**config.mk**
```make
export PLATFORM = ihp-sg13g2
export DESIGN_NAME = hazard_fwd_ctrl
export DESIGN_NICKNAME = d
export VERILOG_FILES = /design/src/rtl/hazard_pkg.sv /design/src/rtl/dst_track_pipe.sv /design/src/rtl/hazard_fwd_ctrl.sv
export SDC_FILE = /design/constraint.sdc
export NUM_CORES = 1
export LEC_CHECK = 0
export BUFFER_PORTS_ARGS = -buffer_cell sg13g2_buf_2
export CAP_MARGIN = 20
export CORE_AREA = 20 20 83 86
export DETAILED_ROUTE_END_ITERATION = 8
export DIE_AREA = 0 0 103 106
export HOLD_SLACK_MARGIN = 0.1
export MAX_ROUTING_LAYER = Metal4
export PLACE_DENSITY_LB_ADDON = 0.08
export SETUP_SLACK_MARGIN = 0.3
export SLEW_MARGIN = 25
export SYNTH_ARGS = -nofsm -noshare
export SYNTH_HDL_FRONTEND = slang
export SYNTH_SLANG_ARGS = --single-unit
```
**constraint.sdc**
```tcl
create_clock -name clk -period 2.35 [get_ports clk]
set_input_delay 0.1175 -clock clk [delete_from_list [all_inputs] [get_ports clk]]
set_output_delay 0.1175 -clock clk [all_outputs]
set_load 0.05 [all_outputs]
```
**src/rtl/hazard_pkg.sv**
```systemverilog
// Shared definitions for the pipeline hazard / forwarding controller.
// Holds the forward-select encoding, register index width, the destination
// scoreboard entry layout, the control FSM state type and a small hit helper.
package hazard_pkg;

  localparam int unsigned REG_ADDR_W = 5;
  localparam int unsigned SEL_W      = 2;

  // ALU operand mux select; 2'b11 is unused and never driven
  localparam logic [SEL_W-1:0] FWD_NONE  = 2'b00;
  localparam logic [SEL_W-1:0] FWD_EXMEM = 2'b01;
  localparam logic [SEL_W-1:0] FWD_MEMWB = 2'b10;

  typedef struct packed {
    logic                  valid;
    logic [REG_ADDR_W-1:0] dst;
    logic                  reg_write;
    logic                  mem_read;
  } sb_entry_t;

  typedef enum logic {StRun, StBubble} ctrl_state_e;

  // True when the entry will write register r; $0 never counts as a write
  function automatic logic entry_writes(input sb_entry_t e, input logic [REG_ADDR_W-1:0] r);
    return e.valid & e.reg_write & (e.dst == r) & (r != '0);
  endfunction

endpackage

```
**src/rtl/dst_track_pipe.sv**
```systemverilog
// Destination-register scoreboard: three-deep EX/MEM/WB shift pipe.
// Ports:
//   clk, rst_n   clock, asynchronous active-low reset
//   id_entry_i   entry describing the instruction leaving ID
//   bubble_i     load an invalid (all-zero) entry into EX instead of id_entry_i
//   ex_o, mem_o  current EX and MEM stage entries
// The WB entry is kept only for debug/assertions: the register file writes in
// the first half-cycle, so nothing forwards from it.
module dst_track_pipe
  import hazard_pkg::*;
(
  input  logic      clk,
  input  logic      rst_n,
  input  sb_entry_t id_entry_i,
  input  logic      bubble_i,
  output sb_entry_t ex_o,
  output sb_entry_t mem_o
);

  sb_entry_t ex_q, mem_q, wb_q;

  always_ff @(posedge clk or negedge rst_n) begin
    if (!rst_n) begin
      ex_q  <= '0;
      mem_q <= '0;
      wb_q  <= '0;
    end else begin
      wb_q  <= mem_q;
      mem_q <= ex_q;
      ex_q  <= bubble_i ? '0 : id_entry_i;
    end
  end

  assign ex_o  = ex_q;
  assign mem_o = mem_q;

  // Bubbles are stored as all-zero entries, so an invalid entry carries no stale fields
  a_wb_bubble_clean: assert property (@(posedge clk) disable iff (!rst_n)
    !wb_q.valid |-> (wb_q == '0));

endmodule

```
**src/rtl/hazard_fwd_ctrl.sv**
```systemverilog
// Hazard controller for the 5-stage MIPS core.
// Produces registered ALU operand forward selects, combinational stall/flush
// controls and a registered EX-bubble flag, from its own destination scoreboard.
// Ports:
//   clk, rst_n          clock, asynchronous active-low reset
//   id_*                instruction currently in ID (sources, uses, destination, kind)
//   ex_branch_taken     branch/jump resolved taken in EX
//   fwd_a_sel/fwd_b_sel operand mux selects, stable for the whole EX cycle
//   stall_if/stall_id   hold PC and IF/ID on a load-use hazard
//   flush_id            clear IF/ID on a taken branch
//   ex_bubble           EX holds an inserted bubble
module hazard_fwd_ctrl #(
  parameter int unsigned REG_ADDR_W = hazard_pkg::REG_ADDR_W,
  parameter int unsigned SEL_W      = hazard_pkg::SEL_W
) (
  input  logic                  clk,
  input  logic                  rst_n,
  input  logic                  id_valid,
  input  logic [REG_ADDR_W-1:0] id_rs,
  input  logic [REG_ADDR_W-1:0] id_rt,
  input  logic                  id_uses_rs,
  input  logic                  id_uses_rt,
  input  logic [REG_ADDR_W-1:0] id_dst,
  input  logic                  id_reg_write,
  input  logic                  id_mem_read,
  input  logic                  ex_branch_taken,
  output logic [SEL_W-1:0]      fwd_a_sel,
  output logic [SEL_W-1:0]      fwd_b_sel,
  output logic                  stall_if,
  output logic                  stall_id,
  output logic                  flush_id,
  output logic                  ex_bubble
);

  import hazard_pkg::*;

  sb_entry_t   id_entry, ex_e, mem_e;
  logic        ex_hit_rs, ex_hit_rt, mem_hit_rs, mem_hit_rt;
  logic        load_use, insert_bubble, id_advance;
  logic [SEL_W-1:0] fwd_a_d, fwd_a_q, fwd_b_d, fwd_b_q;
  ctrl_state_e state_d, state_q;

  assign id_entry = '{valid: id_valid, dst: id_dst, reg_write: id_reg_write,
                      mem_read: id_mem_read};

  dst_track_pipe u_dst_track_pipe (
    .clk        (clk),
    .rst_n      (rst_n),
    .id_entry_i (id_entry),
    .bubble_i   (insert_bubble),
    .ex_o       (ex_e),
    .mem_o      (mem_e)
  );

  assign ex_hit_rs  = id_uses_rs & entry_writes(ex_e, id_rs);
  assign ex_hit_rt  = id_uses_rt & entry_writes(ex_e, id_rt);
  assign mem_hit_rs = id_uses_rs & entry_writes(mem_e, id_rs);
  assign mem_hit_rt = id_uses_rt & entry_writes(mem_e, id_rt);

  assign load_use = id_valid & ex_e.mem_read & (ex_hit_rs | ex_hit_rt);

  // Flush wins over stall: a taken branch discards the stalled consumer anyway
  assign stall_if = load_use & ~ex_branch_taken;
  assign stall_id = load_use & ~ex_branch_taken;
  assign flush_id = ex_branch_taken;

  assign insert_bubble = load_use | ex_branch_taken | ~id_valid;
  assign id_advance    = id_valid & ~load_use & ~ex_branch_taken;

  always_comb begin
    fwd_a_d = FWD_NONE;
    fwd_b_d = FWD_NONE;
    state_d = state_q;

    // Selects are captured as the consumer moves into EX: a producer now in EX
    // will be in EX/MEM then, one now in MEM will be in MEM/WB. Newer wins.
    if (id_advance) begin
      if (ex_hit_rs)       fwd_a_d = FWD_EXMEM;
      else if (mem_hit_rs) fwd_a_d = FWD_MEMWB;
      if (ex_hit_rt)       fwd_b_d = FWD_EXMEM;
      else if (mem_hit_rt) fwd_b_d = FWD_MEMWB;
    end

    unique case (state_q)
      StRun:    if (load_use | ex_branch_taken) state_d = StBubble;
      StBubble: state_d = (load_use | ex_branch_taken) ? StBubble : StRun;
      default:  state_d = StRun;
    endcase
  end

  always_ff @(posedge clk or negedge rst_n) begin
    if (!rst_n) begin
      fwd_a_q <= FWD_NONE;
      fwd_b_q <= FWD_NONE;
      state_q <= StRun;
    end else begin
      fwd_a_q <= fwd_a_d;
      fwd_b_q <= fwd_b_d;
      state_q <= state_d;
    end
  end

  assign fwd_a_sel = fwd_a_q;
  assign fwd_b_sel = fwd_b_q;
  assign ex_bubble = (state_q == StBubble);

  a_fwd_a_legal: assert property (@(posedge clk) disable iff (!rst_n) fwd_a_q != 2'b11);
  a_fwd_b_legal: assert property (@(posedge clk) disable iff (!rst_n) fwd_b_q != 2'b11);
  a_mem_bubble_clean: assert property (@(posedge clk) disable iff (!rst_n)
    !mem_e.valid |-> (mem_e == '0));

endmodule
```
* Word-level counts from Yosys, hierarchy flattened
Index checks and enable logic that the tools add are counted.
Word-level totals: bits in registers 20, input bits 23, output and inout port bits 8, logic and storage cells 49
Cells by class: eq/ne operators 4, muxes and demuxes 8, bitwise operators 25, reductions and logical operators 2
Operators by type and width (count):
- $eq 5x5->1 | 4
- $and 1x1->1 | 19
- $mux 2 | 6
- $reduce_bool 5->1 | 2
- $mux 8 | 1
- $not 1->1 | 3
- $or 1x1->1 | 3
- $mux 1 | 1

* Longest topological paths before layout
Gate-level depths: netlist of run 1.
word-level depth 10, mapped depth 6, gate-level depth less buffers 5

* By module
Synthesis of run 1 repeated with hierarchy kept, for this count alone.
Unflattened totals: cells, all modules 93, area, all modules 1850.7 um2
Modules (own cells, without submodules):
- hazard_fwd_ctrl | times used 1, cells each 69, area an instance 994.3 um2, seq. area each 244.9 um2
- dst_track_pipe | times used 1, cells each 24, area an instance 856.4 um2, seq. area each 783.8 um2

* Least setup slack after synthesis of run 1
No wires, ideal clock.
path type reg2out, start point register u_dst_track_pipe.ex_q (netlist bit u_dst_track_pipe.ex_o[5]), end point output port stall_if, arrival time 1.324 ns, required time 2.233 ns, path slack 0.909 ns, cell stages (with the launch flop) 7, buffers on the path 1, cells stage by stage dfrbpq_1 -> xnor2_1 -> nand4_1 -> or4_2 -> a21oi_2 -> and2_1 -> buf_1
On the way: word-level cells in the longest chain between the ends 7, elaborated cells on any way between the ends 11, those cells by class eq/ne: 2; bitwise: 9
Ends and longest elaborated chain:
- from (decl) | line dst_track_pipe.sv:20 | sb_entry_t ex_q, mem_q, wb_q;
- from (signal assigned) | line dst_track_pipe.sv:30 | ex_q <= bubble_i ? '0 : id_entry_i;
- $eq 5x5->1 | line hazard_pkg.sv:25 | return e.valid & e.reg_write & (e.dst == r) & (r != '0);
- $and 1x1->1 (2 in series) | line hazard_pkg.sv:25
- $and 1x1->1, on equally long branches | line hazard_fwd_ctrl.sv:55, hazard_fwd_ctrl.sv:56
- $or 1x1->1 (*) | line hazard_fwd_ctrl.sv:60 | assign load_use = id_valid & ex_e.mem_read & (ex_hit_rs | ex_hit_rt);
- $and 1x1->1 (*) | line hazard_fwd_ctrl.sv:60
- $and 1x1->1 (*)
- to (decl) | line hazard_fwd_ctrl.sv:29 | output logic stall_if,
Mark *: on every way between the ends. The rest lies on a longest branch, timed or not.

* Worst setup path after layout of run 1
start point register u_dst_track_pipe.ex_q (netlist bit u_dst_track_pipe.ex_o[6]), end point output port stall_id
On the way: word-level cells in the longest chain between the ends 7, elaborated cells on any way between the ends 11, those cells by class eq/ne: 2; bitwise: 9
Ends and longest elaborated chain:
- $eq 5x5->1 | line hazard_pkg.sv:25
- $and 1x1->1 (2 in series) | line hazard_pkg.sv:25
- $and 1x1->1, on equally long branches | line hazard_fwd_ctrl.sv:55, hazard_fwd_ctrl.sv:56
- $or 1x1->1 (*) | line hazard_fwd_ctrl.sv:60
- $and 1x1->1 (*) | line hazard_fwd_ctrl.sv:60
- $and 1x1->1 (*) | line hazard_fwd_ctrl.sv:64 | assign stall_id = load_use & ~ex_branch_taken;
- to (decl) | line hazard_fwd_ctrl.sv:30 | output logic stall_id,
Marked as above.

==> results of run 1 <==
[repair_timing]
item | in CTS | in global routing
setup endpoints to repair | 0 | 0
endpoints found under the hold margin | 8 | 0
hold buffers | 8 | 0
[logic make-up (layout without fill, tap and decap cells)]
kind of cell,after synthesis,in the layout,synth area share
compound gates,4,4,0.02654
xor+xnor,20,20,0.1699
buf+inv,12,56,0.04140
flops,20,20,0.5732
simple gates,33,33,0.1890
[through the flow]
step	power, mW	setup WS (ns)	util	area, um^2
final	0.6375	0.9288	0.5736	2165
after floorplan	0.5038	0.9086	-	1709
after detailed placement	0.5313	1.113	0.5269	1989
after global placement	0.5308	1.110	0.5269	1989
after CTS	0.6428	0.9293	0.5736	2165
after global routing	0.6575	0.8363	0.5736	2165
[final timing paths]
path / to / slack (ns) / start / depth (start not counted)
min: ex_bubble$_DFF_PN0_ / 0.13 / id_valid / 2
min in group asynchronous: ex_bubble$_DFF_PN0_ / 0.15 / rst_n / 1
max in group asynchronous: u_dst_track_pipe.ex_o[5]$_DFF_PN0_ / 1.92 / rst_n / 2
max reg2reg: ex_bubble$_DFF_PN0_ / 1.08 / u_dst_track_pipe.ex_o[6]$_DFF_PN0_ / 6
min reg2reg: u_dst_track_pipe.mem_o[1]$_DFF_PN0_ / 0.22 / u_dst_track_pipe.ex_o[1]$_DFF_PN0_ / 0
max: stall_id / 0.93 / u_dst_track_pipe.ex_o[6]$_DFF_PN0_ / 6
[layout make-up]
cell class	count	area (um^2)
fillers	215	1609
clock buffers	5	45.36
flip-flops and latches	20	979.8
inverters	9	48.99
repair buffers	42	431.8
multi-input cells	57	658.6
[routing by layer]
| metal | share of wire | vias up | GRT usage |
|---|---|---|---|
| Metal5 | 0 | - | - |
| Metal3 | 0.42 | 11 | 0.06452 |
| Metal2 | 0.56 | 302 | 0.1094 |
| Metal4 | 0.020 | 0 | 0.003218 |
| Metal1 | - | 401 | - |
[power breakdown]
part           total (mW)  switching [mW]  internal [mW]
clock network       0.105          0.0631         0.0422
logic              0.0584          0.0267         0.0317
registers           0.474         0.00474          0.469
total               0.638          0.0946          0.543
[worst max-delay path: stages (launching register included)]
cell,delay (ns)
sg13g2_dfrbpq_1,0.22
sg13g2_xnor2_1,0.11
sg13g2_nand4_1,0.13
sg13g2_or4_2,0.30
sg13g2_a21oi_2,0.09
sg13g2_and2_1,0.11
sg13g2_buf_2,0.15
[flip-flops by register name, indices dropped and copies added (netlist names)]
signal,cells
ex_bubble,1
u_dst_track_pipe.ex_o,8
u_dst_track_pipe.mem_o,7
fwd_a_sel,2
fwd_b_sel,2
[layout by cell type (no fill, tap or decap), drive strengths merged]
| master | count |
|---|---|
| nand4 | 3 |
| buf | 39 |
| nor3 | 10 |
| nand3 | 2 |
| nand3b | 1 |
| dlygate4sd3 | 8 |
| xnor2 | 10 |
| nand2 | 2 |
| nor2b | 3 |
| nor4 | 5 |
| or4 | 2 |
| dfrbpq | 20 |
| nor2 | 3 |
| nand2b | 1 |
| xor2 | 10 |
| a21oi | 2 |
| a21o | 1 |
| o21ai | 1 |
| and2 | 1 |
| inv | 9 |
==> flow_results.org, run 1 <==
** Route
- Sum of routed wire segments on Metal2 :: 1706 um
- Detailed Route WL :: 3052 um
- After detailed routing, the number of remaining DRC violations is 0.
- The first detailed-routing pass took 4 iterations.
- Vias/cell :: between 5 and 6
- After detailed routing, the average wire length per cell comes to ~23 um.
- For this block, the initial DRC count from the detailed router was 25.
- Count of nets left with antenna violations after detail routing :: 0
- Summing over every cut layer, the via total after detailed routing is 714.
- Total length of routed Metal3 wires :: 1285 um
- Wire segments on Metal4 add up to 61 um in the final route.

** STA
- The smallest clock period supported by the final layout is computed as 1.421 ns.
- Total negative slack for setup checks :: 0 ns
- At the pin with the least slew margin, the transition time is 0.2099 ns.
- Final setup skew :: between 0.004 and 0.005 ns
- Worst slew margin :: 0.9163
- The max-slew violation count is 0.
- Setup violations remaining at the end of the flow were counted as 0.
- Setup repair after global routing missed its margin :: no
- The number of hold-slack violations in the final timing report is 0.
- Static timing analysis puts the maximum clock frequency at a little over 700 MHz.
- Hold is met by 0.1290 ns.
- Crit share post-route :: 0.6047
- The max-fanout violation count came to 0.

** Place
- Routability-driven placement finished with a final weighted congestion of 0.6178.
- After detailed placement, the design holds a cell count of 120.
- The wire-length estimate of the detail-placed layout is around 2600 um.
- The count of buffers added on input and output ports is 30.

** Power
- Summed over all cells, the static leakage comes to 111.6 nW.
- Across the VDD grid, the largest voltage drop is 1.386 mV.
- Power Density :: 294.5 nW/um^2

** Synth
- Share of the synthesized area in the top cell type :: 0.5732
- Synthesized area per cell :: 19.20 um^2
- Distinct cell type count after synthesis :: 20
- Warning count from the yosys run :: 1
- After synthesis, the cell types taking the most area are sg13g2_dfrbpq_1 (57%), sg13g2_xnor2_1 (8.5%), sg13g2_xor2_1 (8.5%), sg13g2_nor3_1 (5.3%), sg13g2_nor4_1 (3.2%).
- Counting flops and latches in the post-synthesis netlist gives 20.
- Cell taking the most area after synthesis :: sg13g2_dfrbpq_1
- The synthesized netlist occupies a cell area of 1709 um^2.
- The most common cell in the synthesized netlist is sg13g2_dfrbpq_1.
- Sequential fraction of the synthesis area :: 0.5732
- In the synthesized netlist the dominant register cell turns out to be sg13g2_dfrbpq_1.
- Number of instances in the synthesized netlist :: 89
- Commonest cells in the netlist :: sg13g2_dfrbpq_1 (20), sg13g2_nor3_1 (10), sg13g2_xnor2_1 (10), sg13g2_xor2_1 (10), sg13g2_inv_1 (9)
- When the netlist entered floorplanning its net count stood at ~110.

** Setup path
- Type of the worst setup path :: reg2out
- For the worst setup path, the data required time is between 2 and 2.5 ns.
- The worst setup path is launched from a flop.
- STA puts the critical path data arrival time at 1.30 ns.
- Crit path max fanout :: 4
- The worst setup path is captured at an output pin.

** CTS
- Clock latency at the later pin of the worst-skew pair :: 0.18 ns
- Once the clock tree was built, the resizer swapped 0 gates to a different size.
- The H-tree was split into 2 levels.
- TritonCTS clock tree :: built
- CTS Buffer Depth :: 2
- Post-CTS setup repair buffer count :: 0
- Number of sinks handled by clock tree synthesis :: 20
- Clock transition at path regs :: around 0.050 ns
- The root buffer cell chosen for the clock tree is sg13g2_buf_2.
- Number of buffers created by CTS :: 5

** GRT
- Via count of the first global-routing pass :: 781
- The first global-routing pass estimated 4852 um of wire.
- Overflow left after global routing :: 0
- GRT Total Usage :: 0.05969
- Entering global routing, the biggest net connects 9 pins.
- The initial antenna violation count came to 0.

** Job
- Max-cap violations in this run came to 0.

** Hold path
- The min-delay analysis places its worst path in the category in2reg.

** Finish
- Ant. Diodes :: 0
- The net count of the finished layout is ~160.
- Area growth syn-to-layout :: 26.65%
- Non-filler cells in the finished layout :: 133
- Fraction of layout cells with a size suffix above 1 :: 0.2857

** Outcome
- Outcome :: complete, no violations

** Die
- The flow inserted 0 tap cells.
- The floorplan has 16 rows.
- Y dimension of the die :: 106 um
- Top-level port count :: 31
- Floorplan die width :: 103 um
- Starting Density :: 0.4529
- Floorplan core area :: 3774 um^2
- The die covers 10920 um^2.
Power figures use the tool's default switching activity.
==> run 2, diff against run 1 <==
ABC_AREA = 1   (was default)
CORE_AREA = default   (was 20 20 83 86)
CORE_MARGIN = 20   (was default)
CORE_UTILIZATION = 47   (was default)
DIE_AREA = default   (was 0 0 103 106)
clock period = 1.2 ns   (was 2.35 ns; I/O delays follow)
==> run 2 against run 1 <==
Compared with the run above: count of clock-buffer cells in the layout increased by 3; critical path type unchanged; largest power group unchanged; synthesized area increased by 8.0%; utilization increased by 14 points.
==> flow_results.org, run 2 <==
** Finish
- Of the cells placed in the final design, the portion with a size suffix greater than 1 is 0.4847.
- Top library cells by usage in the layout, fill and taps aside :: sg13g2_buf_2 (34), sg13g2_xnor2_1 (14), sg13g2_buf_1 (14), sg13g2_dfrbpq_1 (14), sg13g2_nand2_1 (11)
- The net count of the finished layout is between 150 and 200.
- The library cell used most frequently in the layout, excluding fill and tap cells, is sg13g2_buf_2.
- Non-filler cells in the finished layout :: 163
- The area growth from synthesis to layout is 35.89%.
- Largest register FFs :: 8
- 0 antenna diodes ended up in the layout.

** Synth
- Distinct cell type count after synthesis :: 21
- Number of register bits inferred by synthesis :: 20
- Among all cell types in the netlist, the one instantiated most often is sg13g2_dfrbpq_1.
- Counting every net in the synthesized netlist gives 128.
- A synthesized cell averages 17.57 um^2.
- Of the post-synthesis cell area, the dominant cell type holds 0.5310.
- Sequential fraction of the synthesis area :: 0.5310
- For this run, the number of Yosys warnings is 1.
- Dominant synthesized flop cell :: sg13g2_dfrbpq_1
- Area of the mapped netlist :: 1845 um^2
- Cell types occupying the most area after synthesis :: sg13g2_dfrbpq_1 (53%), sg13g2_xnor2_1 (11%), sg13g2_nor2b_2 (6.2%), sg13g2_nand2_1 (5.9%), sg13g2_nand2_2 (2.9%)
- Counting instances in the post-synthesis netlist gives the leading cell types as sg13g2_dfrbpq_1 (20), sg13g2_nand2_1 (15), sg13g2_xnor2_1 (14).
- The biggest area contributor in the post-synthesis netlist is sg13g2_dfrbpq_1.
- Number of instances in the synthesized netlist :: 105

** Route
- In the routed design, unresolved DRC markers number 0.
- Vias/cell :: about 5.0
- Count of nets left with antenna violations after detail routing :: 0
- Drt wl/cell :: roughly 22 um
- Top metal layer carrying routed signals :: Metal4
- The detailed router finished its first iteration with 22 violations.
- For this run, the detailed router's first-pass iteration total came to 4.
- Total length of routed Metal3 wires :: 1315 um
- Via count of the routed design :: 807
- After detailed routing, the Metal4 layer carries about 15 um of wire.
- The detailed router put a total of 2203 um of wire on Metal2.
- Detailed Route WL :: 3535 um

** Die
- The die covers ~11000 um^2.
- Floorplan core area :: 3538 um^2
- The initial utilization of the core area, before any placement, comes to 0.5215.
- For this floorplan the total number of well-tap instances is 0.
- In this run the count of I/O pins placed on the die edge is 31.
- Y dimension of the die :: about 100 um
- Floorplan die width :: approximately 100 um
- After floorplanning, the core was divided into 15 placement rows.

** CTS
- H-Tree Level Count :: 2
- In this run the deepest clock path goes through 2 buffers.
- Number of sinks handled by clock tree synthesis :: 20
- Number of buffers created by CTS :: 5
- Clock transition at path regs :: roughly 0.060 ns
- TritonCTS built the clock tree.
- Root buffer cell :: sg13g2_buf_2
- Clock latency at the later pin of the worst-skew pair :: 0.19 ns

** Setup path
- Required time at the worst-slack endpoint :: 1.14 ns
- Startpoint types :: flop
- The critical path is of the reg2out type.
- Endpoint kind of the worst setup timing path :: output pin
- Crit path max fanout :: 3
- Arrival time reported for the critical path endpoint :: 1.04 ns

** GRT
- The first global-routing pass estimated between 5000 and 6000 um of wire.
- Across every metal layer, demand over resource in global routing totals 0.07072.
- Via count of the first global-routing pass :: about 870
- The initial antenna violation count is 0.
- Pin count of the biggest net entering global routing :: 9
- The total overflow left after global routing is 0.

** Power
- Summing internal, switching and leakage power gives 1.323 mW.
- Leakage power :: 83.69 nW
- Power Density :: 527.5 nW/um^2
- VDD sags by at most 6.829 mV.

** STA
- Max-fanout violation count :: 0
- Clock skew on the completed layout was measured at 0.008673 ns.
- Measured against its own limit, the worst slew margin works out to 0.9184.
- For the pin with the worst max-slew slack, the measured transition is 0.2046 ns.
- Shortest period the worst path allows :: between 1 and 1.5 ns
- Crit share post-route :: 0.9180
- Number of endpoints failing setup at the final stage :: 0
- Setup repair after global routing could not meet its margin everywhere.
- Number of hold violations in the final report :: 0
- The max-slew violation count came to 0.
- Based on the critical path, the design can be clocked at up to 907.8 MHz.
- Total negative slack for setup checks :: 0 ns

** Place
- Post-DP HPWL :: between 2000 and 3000 um
- Count of input and output buffers :: 30
- In this run, placement finished with an instance count of around 140.
- The congestion estimate from routability-driven global placement came to 0.6069.

** Job
- Maxcap violations :: 0

** Outcome
- Outcome :: complete, no violations

** Hold path
- Worst min-delay path class :: in2reg
run 2: power breakdown:
group	internal, mW	total, mW	switching (mW)
clock network	0.111	0.249	0.138
registers	0.921	0.931	0.0107
logic	0.0795	0.143	0.0630
total	1.11	1.32	0.212
run 2: area by class of cell:
cell class,instances,area (um^2)
Inverter,9,58.06
Fill cell,163,1031
Timing Repair Buffer,53,575.2
Clock buffer,8,67.13
Multi-Input combinational cell,73,816.5
Sequential cell,20,990.7
run 2: kinds of logic after synthesis:
kind of cell / count (synthesis) / share of synthesized area
buffers and inverters: 12 / 0.05015
xor gates and xnor gates: 16 / 0.1259
and+or+nand+nor: 53 / 0.2734
DFF: 20 / 0.5310
AOI/OAI and AO/OA: 4 / 0.01967
run 2: path summary, 6_finish.rpt:
check                           slack, ns                                from  cells after the start                                  end
worst max-delay path                  0.1  u_dst_track_pipe.ex_o[4]$_DFF_PN0_                      8                             stall_id
max in group asynchronous            0.38                               rst_n                      4  u_dst_track_pipe.mem_o[6]$_DFF_PN0_
worst max register to register       0.13  u_dst_track_pipe.ex_o[3]$_DFF_PN0_                     10               fwd_b_sel[1]$_DFF_PN0_
worst min register to register       0.22  u_dst_track_pipe.ex_o[1]$_DFF_PN0_                      0  u_dst_track_pipe.mem_o[1]$_DFF_PN0_
min in group asynchronous            0.44                               rst_n                      2   u_dst_track_pipe.ex_o[7]$_DFF_PN0_
worst min-delay path                 0.16                            id_valid                      4   u_dst_track_pipe.ex_o[7]$_DFF_PN0_
run 2: worst max-delay path: stages, from the launching register on:
cell,delay (ns)
sg13g2_dfrbpq_2,0.21
sg13g2_xnor2_1,0.10
sg13g2_nand2_1,0.08
sg13g2_nor2_2,0.06
sg13g2_nand2_2,0.07
sg13g2_nand2_2,0.05
sg13g2_nand2_2,0.05
sg13g2_nor2_2,0.10
sg13g2_buf_8,0.12
run 2: metal layers:
layer	GRT usage	vias up
Metal1	-	451
Metal3	0.06844	6
Metal5	-	-
Metal2	0.1445	350
Metal4	0	0
run 2: timing repair:
item | 4_1_cts | 5_1_grt
setup buffers | 9 | 1
endpoints found under the hold margin | 11 | 0
endpoints found under the setup margin | 14 | 15
pin swaps | 2 | 2
resized for setup | 7 | 6
hold buffers | 9 | 0
run 2: per-stage QoR:
step                      hold slack, ns  worst slack, ns  area, um^2  utilization
after floorplan                   0.1570           0.2227        1892            -
after global placement            0.2036           0.1348        2156       0.6092
after detailed placement          0.2118           0.1106        2156       0.6092
after CTS                         0.1545           0.1219        2480       0.7010
after global routing              0.1507          0.01250        2508       0.7087
final                             0.1571          0.09841        2508       0.7087
